## src/rtl/cpu_types_pkg.sv

```systemverilog
`default_nettype none
// +------------------------------------------------------------------+
// | cpu_types_pkg : shared CPU datapath types (word, dcache address)   |
// | Revision: 1.0                                                      |
// +------------------------------------------------------------------+
package cpu_types_pkg;

  typedef logic [31:0] word_t;

  localparam int DC_SETS = 8;
  localparam int DC_IDXW = $clog2(DC_SETS);
  localparam int DC_TAGW = 32 - DC_IDXW - 3;

  typedef struct packed {
    logic [DC_TAGW-1:0] tag;
    logic [DC_IDXW-1:0] idx;
    logic               blkoff;
    logic [1:0]         bytoff;
  } dcache_addr_t;

endpackage
`default_nettype wire

```

## src/rtl/dcache_snoop_responder.sv

```systemverilog
`default_nettype none
// +------------------------------------------------------------------+
// | dcache_snoop_responder : answers bus snoops/invalidates for dcache |
// | Revision: 1.0                                                      |
// +------------------------------------------------------------------+
module dcache_snoop_responder
  import cpu_types_pkg::*;
#(
  parameter int SETS = 8,
  parameter int IDXW = $clog2(SETS),
  parameter int TAGW = 32 - IDXW - 3
) (
  input  logic            CLK,
  input  logic            RST,
  input  logic            ccwait,
  input  logic            ccinv,
  input  logic [31:0]     ccsnoopaddr,
  input  logic            dwait,
  output logic            ccwrite,
  output logic [31:0]     daddr,
  output logic [31:0]     dstore,
  output logic [IDXW-1:0] lk_index,
  input  logic            lk_valid,
  input  logic            lk_dirty,
  input  logic [TAGW-1:0] lk_tag,
  input  logic [31:0]     lk_data0,
  input  logic [31:0]     lk_data1,
  output logic            upd_en,
  output logic [IDXW-1:0] upd_index,
  output logic            upd_valid,
  output logic            upd_dirty,
  output logic            snoop_busy
);

  typedef enum logic [1:0] {S_IDLE, S_WB0, S_WB1, S_UPD} snoop_state_t;

  snoop_state_t    state_q, state_d;
  logic [TAGW-1:0] tag_q;
  logic [IDXW-1:0] idx_q;
  word_t           data0_q, data1_q;

  logic [TAGW-1:0] snp_tag;
  logic [IDXW-1:0] snp_idx;
  logic            match;
  logic            latch_en;
  logic            unused_offset;

  assign snp_tag       = ccsnoopaddr[31:IDXW+3];
  assign snp_idx       = ccsnoopaddr[IDXW+2:3];
  assign unused_offset = ^ccsnoopaddr[2:0];

  assign lk_index   = (state_q == S_IDLE) ? snp_idx : idx_q;
  assign match      = lk_valid && (lk_tag == snp_tag);
  assign snoop_busy = (state_q != S_IDLE) || ccwait || ccinv;

  always_comb begin
    state_d   = state_q;
    ccwrite   = 1'b0;
    daddr     = '0;
    dstore    = '0;
    upd_en    = 1'b0;
    upd_index = '0;
    upd_valid = 1'b0;
    upd_dirty = 1'b0;
    latch_en  = 1'b0;
    case (state_q)
      S_IDLE: begin
        // Invalidate wins over a concurrent snoop and suppresses ccwrite.
        if (ccinv) begin
          if (match) begin
            upd_en    = 1'b1;
            upd_index = snp_idx;
          end
        end else if (ccwait && match && lk_dirty) begin
          ccwrite  = 1'b1;
          latch_en = 1'b1;
          state_d  = S_WB0;
        end
      end
      S_WB0: begin
        ccwrite = 1'b1;
        daddr   = {tag_q, idx_q, 3'b000};
        dstore  = data0_q;
        if (!dwait) state_d = S_WB1;
      end
      S_WB1: begin
        ccwrite = 1'b1;
        daddr   = {tag_q, idx_q, 3'b100};
        dstore  = data1_q;
        if (!dwait) state_d = S_UPD;
      end
      S_UPD: begin
        // Block is now clean in memory: downgrade M to S.
        ccwrite   = 1'b1;
        upd_en    = 1'b1;
        upd_index = idx_q;
        upd_valid = 1'b1;
        state_d   = S_IDLE;
      end
      default: state_d = S_IDLE;
    endcase
  end

  always_ff @(posedge CLK) begin
    if (RST) begin
      state_q <= S_IDLE;
      tag_q   <= '0;
      idx_q   <= '0;
      data0_q <= '0;
      data1_q <= '0;
    end else begin
      state_q <= state_d;
      if (latch_en) begin
        tag_q   <= snp_tag;
        idx_q   <= snp_idx;
        data0_q <= lk_data0;
        data1_q <= lk_data1;
      end
    end
  end

endmodule
`default_nettype wire

```

## config.mk

```make
export PLATFORM = ihp-sg13g2
export DESIGN_NAME = dcache_snoop_responder
export DESIGN_NICKNAME = d
export VERILOG_FILES = /design/src/rtl/cpu_types_pkg.sv /design/src/rtl/dcache_snoop_responder.sv
export SDC_FILE = /design/constraint.sdc
export NUM_CORES = 1
export LEC_CHECK = 0
export BUFFER_PORTS_ARGS = -buffer_cell sg13g2_buf_2
export CORE_ASPECT_RATIO = 0.6
export CORE_MARGIN = 18
export CORE_UTILIZATION = 40
export CTS_CLUSTER_SIZE = 4
export DETAILED_ROUTE_END_ITERATION = 16
export PLACE_DENSITY = 0.62
export SLEW_MARGIN = 5
export SYNTH_ARGS = -nofsm -noshare
export SYNTH_HDL_FRONTEND = slang
export SYNTH_SLANG_ARGS = --single-unit
```

## constraint.sdc

```tcl
create_clock -name CLK -period 4.3 [get_ports CLK]
set_input_delay 1.29 -clock CLK [delete_from_list [all_inputs] [get_ports CLK]]
set_output_delay 1.29 -clock CLK [all_outputs]
set_load 0.05 [all_outputs]
```

==> run_results.csv, run 1 <==
group,metric,value,unit
die,die_area,39100,um2
placement,detailed_place_hpwl,18700,um
worst_setup_path,regToRegEndpoint,"data0_q[11]$_SDFFE_PP0P_",
global_routing,metal2_usage,18.8,%
sta,finalCritPeriodShare,92.1,%
sta,fmax,252,MHz
synth,ys_types,25,
detailed_routing,wl_metal4,76,um
placement,io_buffers,197,
clocking,path_clk_slew,0.03,ns
finish,layout.nets,1036,
worst_setup_path,reg2reg_depth,6,
worst_setup_path,crit_start,"ccsnoopaddr[11]",
placement,dp.cells,888,
die,fp.dieW,244,um
worst_setup_path,critPathCaptureType,"primary output",
detailed_routing,viasPerCell,4.98,
global_routing,grt_max_degree,17,
power_and_ir_drop,power_density,161,nW/um2
global_routing,grt_most_used_layer,"Metal2",
synth,syn_area_per_cell,17.6,um2
sta,layout_min_cycle_time,3.96,ns
sta,drv_fanout,1,
detailed_routing,drt_iter0_markers,132,
global_routing,grt_use_metal4,0,%
clocking,post_cts_resized,0,
global_routing,grt_pass1_vias,5077,
clocking,clock_path_buffers,2,
synth,synthFlopType,"dfrbpq_1",
detailed_routing,first_pass_iters,4,
synth,netlist.area_leader.share,45.0,%
synth,yosys_warnings,1,
die,io_pins,204,
die,die_h,161,um
synth,netlist_instances,589,
clocking,ctsHoldBuffers,0,
worst_setup_path,worstPathMaxFanout,6,
sta,fin_setup_tns,0,ns
worst_setup_path,required,3.01,ns
die,initial_core_util,41.2,%
min_path,hp-class,"register to register",
synth,syn-cell-area,10300,um2
global_routing,use_metal3,12.2,%
worst_setup_path,worstReg2RegStart,"state_q[0]$_SDFFE_PP0P_",
run,cap_viol_max_count,0,
worst_setup_path,r2r_slack,2.53,ns
synth,netlist_top_cells_area,"dfrbpq_1 (45%), mux2_1 (17%), nor2b_1 (16%)",
global_routing,grt_usage,7.59,%
status,violations,"max-fanout violations",
sta,grt_setup_unrepaired,"false",
synth,synth_largest_area_cell,"dfrbpq_1",
sta,finalHoldViolCount,0,
detailed_routing,vias,4513,
finish,fin_cells,906,
finish,n_antenna_cell,0,
sta,skew,0.00498,ns
status,run_status,"finished with violations",
worst_setup_path,start_kind,"input pin",
die,taps,0,
global_routing,grt_pass1_wl,34600,um
sta,hold_ws,0.381,ns
finish,drive_above_1_share,23.8,%
worst_setup_path,crit_end,"upd_en",
global_routing,overflow,0,
power_and_ir_drop,ir_worst_vdd,1.38,mV
die,core_area,25100,um2
detailed_routing,postRouteAntennaNets,0,
sta,worstMarginPinSlew,0.378,ns
finish,areaGrowthSynthToFinish,28.5,%
clocking,clock-sinks,95,
detailed_routing,drc,0,
global_routing,antenna_found_initial,0,
power_and_ir_drop,leakagePower,815,nW
placement,gp_congestion,0.529,
finish,fill_cells,1440,
clocking,post-cts-setup-buffer-count,0,
detailed_routing,post_drt_wl_per_cell,24.9,um
synth,ys_ff_latch,95,
synth,synthTopCellsByCount,"nor2b_1 (188), mux2_1 (97), dfrbpq_1 (95)",
power_and_ir_drop,power,2.14,mW
die,rows,32,
clocking,root_buffer,"buf_8",
synth,synth_seq_area_share,45.0,%
synth,yosysMostFrequentCell,"nor2b_1",
clocking,htree_levels,4,
worst_setup_path,arrival,2.67,ns
worst_setup_path,worstSetupPathType,"input pin to primary output",
finish,multi_input_area,4790,um2
detailed_routing,routed-wl-metal3,9710,um
clocking,cts_tree,"built",
sta,setup_viol,0,
finish,seqCellArea,4650,um2
clocking,cts_buffers,17,
clocking,insertion_delay,0.30,ns
detailed_routing,metal2_length,12700,um
sta,relSlewSlack,84.9,%
detailed_routing,drt-total-wl,22500,um
sta,drv_slew,0,
## worst min path at each step
stage / start / end / slack [ns] / depth (start not counted)
2_1_floorplan: tag_q[21]$_SDFFE_PP0P_ / tag_q[21]$_SDFFE_PP0P_ / 0.36 / 2
3_3_place_gp: tag_q[15]$_SDFFE_PP0P_ / tag_q[15]$_SDFFE_PP0P_ / 0.37 / 2
3_5_place_dp: data1_q[12]$_SDFFE_PP0P_ / data1_q[12]$_SDFFE_PP0P_ / 0.37 / 2
4_1_cts: tag_q[2]$_SDFFE_PP0P_ / tag_q[2]$_SDFFE_PP0P_ / 0.38 / 2
5_1_grt: tag_q[6]$_SDFFE_PP0P_ / tag_q[6]$_SDFFE_PP0P_ / 0.40 / 2
6_report: data1_q[31]$_SDFFE_PP0P_ / data1_q[31]$_SDFFE_PP0P_ / 0.38 / 2
## layout by cell type, fill, tap and decap left out
cell type	netlist	final
or4_1	2	2
nand3_1	4	4
a22oi_1	32	32
nand2_1	5	5
xnor2_1	10	10
xor2_1	16	16
or2_1	1	1
o21ai_1	6	6
nor2b_1	188	188
nor4_1	5	5
tiehi	1	95
buf_2	4	199
nand4_1	3	3
buf_16	8	16
a21oi_1	1	1
and2_1	29	29
nand3b_1	2	2
mux2_1	97	97
tielo	1	3
buf_1	36	55
nor2_1	4	4
buf_8	0	1
inv_1	34	35
nand2b_1	2	2
dfrbpq_1	95	95
## metrics by stage
stage / utilization (%) / cell area (um2) / setup WS [ns]
5_1_grt: 53.0 / 13300 / 0.247
4_1_cts: 53.0 / 13300 / 0.310
6_report: 53.0 / 13300 / 0.339
3_3_place_gp: 50.0 / 12500 / 0.383
2_1_floorplan: - / 11000 / 0.589
3_5_place_dp: 50.0 / 12500 / 0.327
## flip-flops by register name (all words and copies together) (netlist names)
register / flops
data0_q: 32
tag_q: 26
state_q: 2
data1_q: 32
idx_q: 3
## logic make-up after synthesis
group / count (synthesis) / synth area share, %
DFF: 95 / 45.0
and+or+nand+nor: 245 / 21.6
xor gates and xnor gates: 26 / 3.65
buffers and inverters: 85 / 8.59
other: 2 / 0.140
muxes: 97 / 17.0
AOI/OAI and AO/OA: 39 / 3.97
## final cells by class
class | instances | area share [%]
tie cells | 98 | 5.35
multi-input cells | 407 | 36.0
clock inverters | 1 | 0.0409
flip-flops and latches | 95 | 35.0
clock buffers | 17 | 5.64
inverters | 34 | 1.39
repair buffers | 254 | 16.6
## worst max-delay path: stages
cell and delay (ns):
buf_2 0.07, xor2_1 0.12, nor4_1 0.26, nand4_1 0.23, or4_1 0.37, o21ai_1 0.15, buf_2 0.18
## power breakdown
part / internal [mW] / switching (mW)
Clock: 0.557 / 0.267
Sequential: 1.20 / 0.00000399
Combinational: 0.0621 / 0.0608
## metal layers
metal,part of all wire (%),vias up
Metal1,-,2509
Metal2,57,1981
Metal3,43,23
Metal4,0.34,0
Metal5,0,-
Power figures use the tool's default switching activity.
==> inputs of run 2 (changes only) <==
--- a/config.mk
+++ b/config.mk
@@ -11,7 +11,8 @@
 export CORE_UTILIZATION = 40
 export CTS_CLUSTER_SIZE = 4
 export DETAILED_ROUTE_END_ITERATION = 16
-export PLACE_DENSITY = 0.62
+export PLACE_DENSITY = 0.65
+export SKIP_CTS_REPAIR_TIMING = 1
 export SLEW_MARGIN = 5
 export SYNTH_ARGS = -nofsm -noshare
 export SYNTH_HDL_FRONTEND = slang
==> constraint.sdc (replaced) <==
create_clock -name CLK -period 3.25 [get_ports CLK]
set_input_delay 0.975 -clock CLK [delete_from_list [all_inputs] [get_ports CLK]]
set_output_delay 0.975 -clock CLK [all_outputs]
set_load 0.05 [all_outputs]
==> run_results.csv, run 2 (synthesized netlist as in run 1, its figures left out) <==
group,metric,value,unit
status,run_status,"finished with violations",
status,violations,"max-fanout violations",
detailed_routing,postRouteAntennaNets,0,
worst_setup_path,start_kind,"input pin",
die,die_h,161,um
die,die_area,39100,um2
min_path,hp-class,"register to register",
sta,finalCritPeriodShare,99.1,%
worst_setup_path,arrival,2.24,ns
sta,fmax,311,MHz
power_and_ir_drop,power_switching,0.442,mW
die,core_area,25100,um2
finish,multi_input_area,4810,um2
worst_setup_path,critPathSlowestCell,"or4_1",
finish,final_cell_mix,"buf_2 (202), nor2b_1 (188), mux2_1 (97)",
sta,skew,0.00665,ns
worst_setup_path,worstSetupPathType,"input pin to primary output",
placement,gp_congestion,0.536,
finish,finish.utilization,53.5,%
finish,drive_above_1_share,24.3,%
sta,relSlewSlack,82.4,%
die,io_pins,204,
clocking,cts_buffers,17,
detailed_routing,wl_metal4,109,um
power_and_ir_drop,seqPwrFrac,55.6,%
detailed_routing,drt-total-wl,22200,um
power_and_ir_drop,clkPwrFrac,38.5,%
die,fp.dieW,244,um
finish,final_common_cell,"buf_2",
clocking,htree_levels,4,
finish,n_antenna_cell,0,
detailed_routing,post_drt_wl_per_cell,24.2,um
die,taps,0,
finish,reg_top3,"data0_q: 32 flops, data1_q: 32 flops, tag_q: 26 flops",
worst_setup_path,worstPathMaxFanout,6,
worst_setup_path,required,2.27,ns
worst_setup_path,worstPathCellList,"buf_2 > xor2_1 > nor4_2 > buf_2 > nand4_1 > or4_1 > buf_4 > o21ai_1 > buf_4",
power_and_ir_drop,p_sw_share,15.5,%
sta,worstMarginPinSlew,0.442,ns
die,rows,32,
finish,fin_area,13400,um2
sta,setup_viol,0,
detailed_routing,drt_iter0_markers,177,
placement,io_buffers,197,
worst_setup_path,critPathCaptureType,"primary output",
global_routing,grt_pass1_vias,4975,
detailed_routing,viasPerCell,4.92,
power_and_ir_drop,power,2.85,mW
sta,drv_fanout,1,
power_and_ir_drop,leakagePower,804,nW
clocking,clock_path_buffers,2,
clocking,insertion_delay,0.30,ns
clocking,path_clk_slew,0.03,ns
clocking,clock-sinks,95,
finish,seqCellArea,4650,um2
placement,detailed_place_hpwl,18300,um
placement,place_area,12600,um2
clocking,cts_tree,"built",
detailed_routing,metal2_length,12000,um
detailed_routing,drc,0,
worst_setup_path,slowest_delay,0.21,ns
power_and_ir_drop,power_density,212,nW/um2
sta,layout_min_cycle_time,3.22,ns
global_routing,grt_pass1_wl,33800,um
sta,drv_slew,0,
sta,finalHoldViolCount,0,
global_routing,grt_usage,7.51,%
sta,hold_ws,0.381,ns
power_and_ir_drop,combinationalPowerShare,5.9,%
global_routing,overflow,0,
global_routing,grt_max_degree,17,
detailed_routing,vias,4511,
power_and_ir_drop,ir_worst_vdd,2.88,mV
clocking,root_buffer,"buf_8",
finish,fill_cells,1447,
die,initial_core_util,41.2,%
power_and_ir_drop,power.internal,2.40,mW
run,cap_viol_max_count,0,
finish,layout.nets,1046,
detailed_routing,first_pass_iters,6,
detailed_routing,routed-wl-metal3,10000,um
global_routing,antenna_found_initial,0,
finish,areaGrowthSynthToFinish,29.6,%
-- run 2: changes by cell type in the layout (fill, tap and decap cells not counted) --
cell and delta:
nor4_2 +2, buf_1 +5, buf_4 +2, buf_2 +3, nor4_1 -2
-- run 2: area by class of cell --
cell class | instances | area share [%]
inverters | 34 | 1.38
multi-input cells | 407 | 35.9
clock buffers | 17 | 5.59
clock inverters | 1 | 0.0406
repair buffers | 264 | 17.1
tie cells | 98 | 5.30
flip-flops and latches | 95 | 34.7
-- run 2: per-stage QoR --
step / setup TNS (ns) / setup WS (ns) / instances
after global placement: 0 / 0.0305 / 897
after CTS: -0.0334 / -0.0266 / 915
final: 0 / 0.0307 / 916
after detailed placement: -0.0183 / -0.0183 / 897
after global routing: -0.128 / -0.0490 / 916
after floorplan: 0 / 0.169 / 685
-- run 2: path summary, 6_finish.rpt --
check,startpoint,endpoint,slack (ns),depth (start not counted)
min reg2reg,data1_q[5]$_SDFFE_PP0P_,data1_q[5]$_SDFFE_PP0P_,0.38,2
max reg2reg,state_q[0]$_SDFFE_PP0P_,data0_q[9]$_SDFFE_PP0P_,1.81,6
min,data1_q[5]$_SDFFE_PP0P_,data1_q[5]$_SDFFE_PP0P_,0.38,2
max,ccsnoopaddr[30],upd_index[0],0.03,9
-- run 2: critical path: cells and delay by family --
family	cells	cell delay, ns
AOI/OAI and AO/OA	1	0.11
xor gates and xnor gates	1	0.16
buffers and inverters	4	0.47
and+or+nand+nor	3	0.52
-- run 2: power by group through the flow --
| stage | Sequential [mW] | Clock (mW) | Combinational, mW |
|---|---|---|---|
| 6_report | 1.58 | 1.10 | 0.167 |
| 2_1_floorplan | 1.60 | 0 | 0.0859 |
| 3_5_place_dp | 1.60 | 0 | 0.162 |
| 5_1_grt | 1.58 | 1.16 | 0.184 |
| 3_3_place_gp | 1.60 | 0 | 0.161 |
| 4_1_cts | 1.58 | 1.12 | 0.163 |
-- run 2: per-layer routing --
layer | GRT usage, % | up-vias | share of wire [%]
Metal1 | - | 2537 | -
Metal2 | 17.7 | 1949 | 54
Metal3 | 12.8 | 23 | 45
Metal4 | 0 | 2 | 0.49
Metal5 | 0 | - | 0.023
==> inputs of run 3 (changes only) <==
--- a/config.mk
+++ b/config.mk
@@ -9,6 +9,7 @@
 export CORE_ASPECT_RATIO = 0.6
 export CORE_MARGIN = 18
 export CORE_UTILIZATION = 40
+export CTS_BUF_LIST = sg13g2_buf_8
 export CTS_CLUSTER_SIZE = 4
 export DETAILED_ROUTE_END_ITERATION = 16
 export PLACE_DENSITY = 0.65
==> run_results.csv, run 3 (synthesized netlist as in run 1, its figures left out) <==
group,metric,value,unit
power_and_ir_drop,ir_worst_vdd,2.87,mV
placement,io_buffers,197,
finish,n_antenna_cell,0,
detailed_routing,vias,4504,
die,io_pins,204,
global_routing,grt_max_degree,17,
die,fp.dieW,244,um
worst_setup_path,worstSetupPathType,"input pin to primary output",
clocking,root_buffer,"buf_8",
detailed_routing,post_drt_wl_per_cell,24.2,um
status,run_status,"finished with violations",
finish,layout.nets,1046,
placement,place_area,12600,um2
die,die_h,161,um
power_and_ir_drop,power_density,186,nW/um2
clocking,clock-sinks,95,
finish,fin_area,13100,um2
min_path,hp-class,"register to register",
status,violations,"max-fanout violations",
power_and_ir_drop,power,2.43,mW
global_routing,antenna_found_initial,0,
clocking,clock_path_buffers,2,
clocking,htree_levels,4,
detailed_routing,postRouteAntennaNets,0,
global_routing,overflow,0,
detailed_routing,drt-total-wl,22200,um
worst_setup_path,critPathCaptureType,"primary output",
worst_setup_path,arrival,2.24,ns
clocking,path_clk_slew,0.03,ns
finish,drive_above_1_share,24.3,%
die,rows,32,
die,taps,0,
die,die_area,39100,um2
sta,worstMarginPinSlew,0.447,ns
detailed_routing,drt_iter0_markers,153,
clocking,cts_buffers,17,
global_routing,grt_pass1_vias,4972,
sta,layout_min_cycle_time,3.21,ns
sta,skew,0.00416,ns
placement,gp_congestion,0.536,
global_routing,grt_pass1_wl,33700,um
worst_setup_path,required,2.27,ns
sta,fin_setup_tns,0,ns
worst_setup_path,worstPathMaxFanout,6,
finish,final_cell_mix,"buf_2 (202), nor2b_1 (188), mux2_1 (97)",
clocking,insertion_delay,0.23,ns
run,cap_viol_max_count,0,
power_and_ir_drop,leakagePower,813,nW
sta,relSlewSlack,82.2,%
global_routing,grt_usage,7.51,%
detailed_routing,drc,0,
finish,reg_top3,"data0_q: 32 flops, data1_q: 32 flops, tag_q: 26 flops",
die,initial_core_util,41.2,%
worst_setup_path,start_kind,"input pin",
sta,drv_slew,0,
die,core_area,25100,um2
sta,drv_fanout,1,
detailed_routing,viasPerCell,4.92,
sta,finalHoldViolCount,0,
placement,detailed_place_hpwl,18300,um
finish,areaGrowthSynthToFinish,26.3,%
sta,setup_viol,0,
detailed_routing,first_pass_iters,5,
sta,fmax,311,MHz
clocking,cts_tree,"built",
sta,finalCritPeriodShare,98.8,%
finish,final_common_cell,"buf_2",
-- run 3: stage by stage --
step	util (%)	hold slack (ns)	cells	setup slack, ns
2_1_floorplan	-	0.361	685	0.169
5_1_grt	52.1	0.391	916	-0.0490
3_5_place_dp	50.3	0.373	897	-0.0183
6_report	52.1	0.382	916	0.0376
4_1_cts	51.9	0.385	915	-0.0266
3_3_place_gp	50.3	0.374	897	0.0305
-- run 3: critical path: stages --
cell	delay [ns]
buf_2	0.07
xor2_1	0.16
nor4_2	0.19
buf_2	0.14
nand4_1	0.12
or4_1	0.21
buf_4	0.10
o21ai_1	0.11
buf_4	0.16
-- run 3: area by class of cell --
| class | count | area, um2 |
|---|---|---|
| Clock buffer | 17 | 401 |
| Clock inverter | 1 | 5.44 |
| Fill cell | 1478 | 12000 |
| Inverter | 34 | 185 |
| Multi-Input combinational cell | 407 | 4810 |
| Sequential cell | 95 | 4650 |
| Tie cell | 98 | 711 |
| Timing Repair Buffer | 264 | 2300 |
-- run 3: worst paths after layout --
kind | slack (ns) | endpoint | cells past startpoint | from
worst max-delay path | 0.04 | upd_index[0] | 9 | ccsnoopaddr[30]
worst max register to register | 1.82 | data0_q[9]$_SDFFE_PP0P_ | 6 | state_q[0]$_SDFFE_PP0P_
worst min-delay path | 0.38 | data1_q[5]$_SDFFE_PP0P_ | 2 | data1_q[5]$_SDFFE_PP0P_
worst min register to register | 0.38 | data1_q[5]$_SDFFE_PP0P_ | 2 | data1_q[5]$_SDFFE_PP0P_
-- run 3: metal layers --
metal | up-vias | track usage (%) | wire length, um
Metal4 | 2 | 0 | 144
Metal2 | 1938 | 17.8 | 12000
Metal5 | - | 0 | 5
Metal3 | 26 | 12.7 | 10000
Metal1 | 2538 | - | -
-- run 3: report_power, final --
group	internal (mW)	switching [mW]	total, mW
registers	1.58	0.00000515	1.58
logic	0.0835	0.0832	0.167
clock network	0.382	0.298	0.681
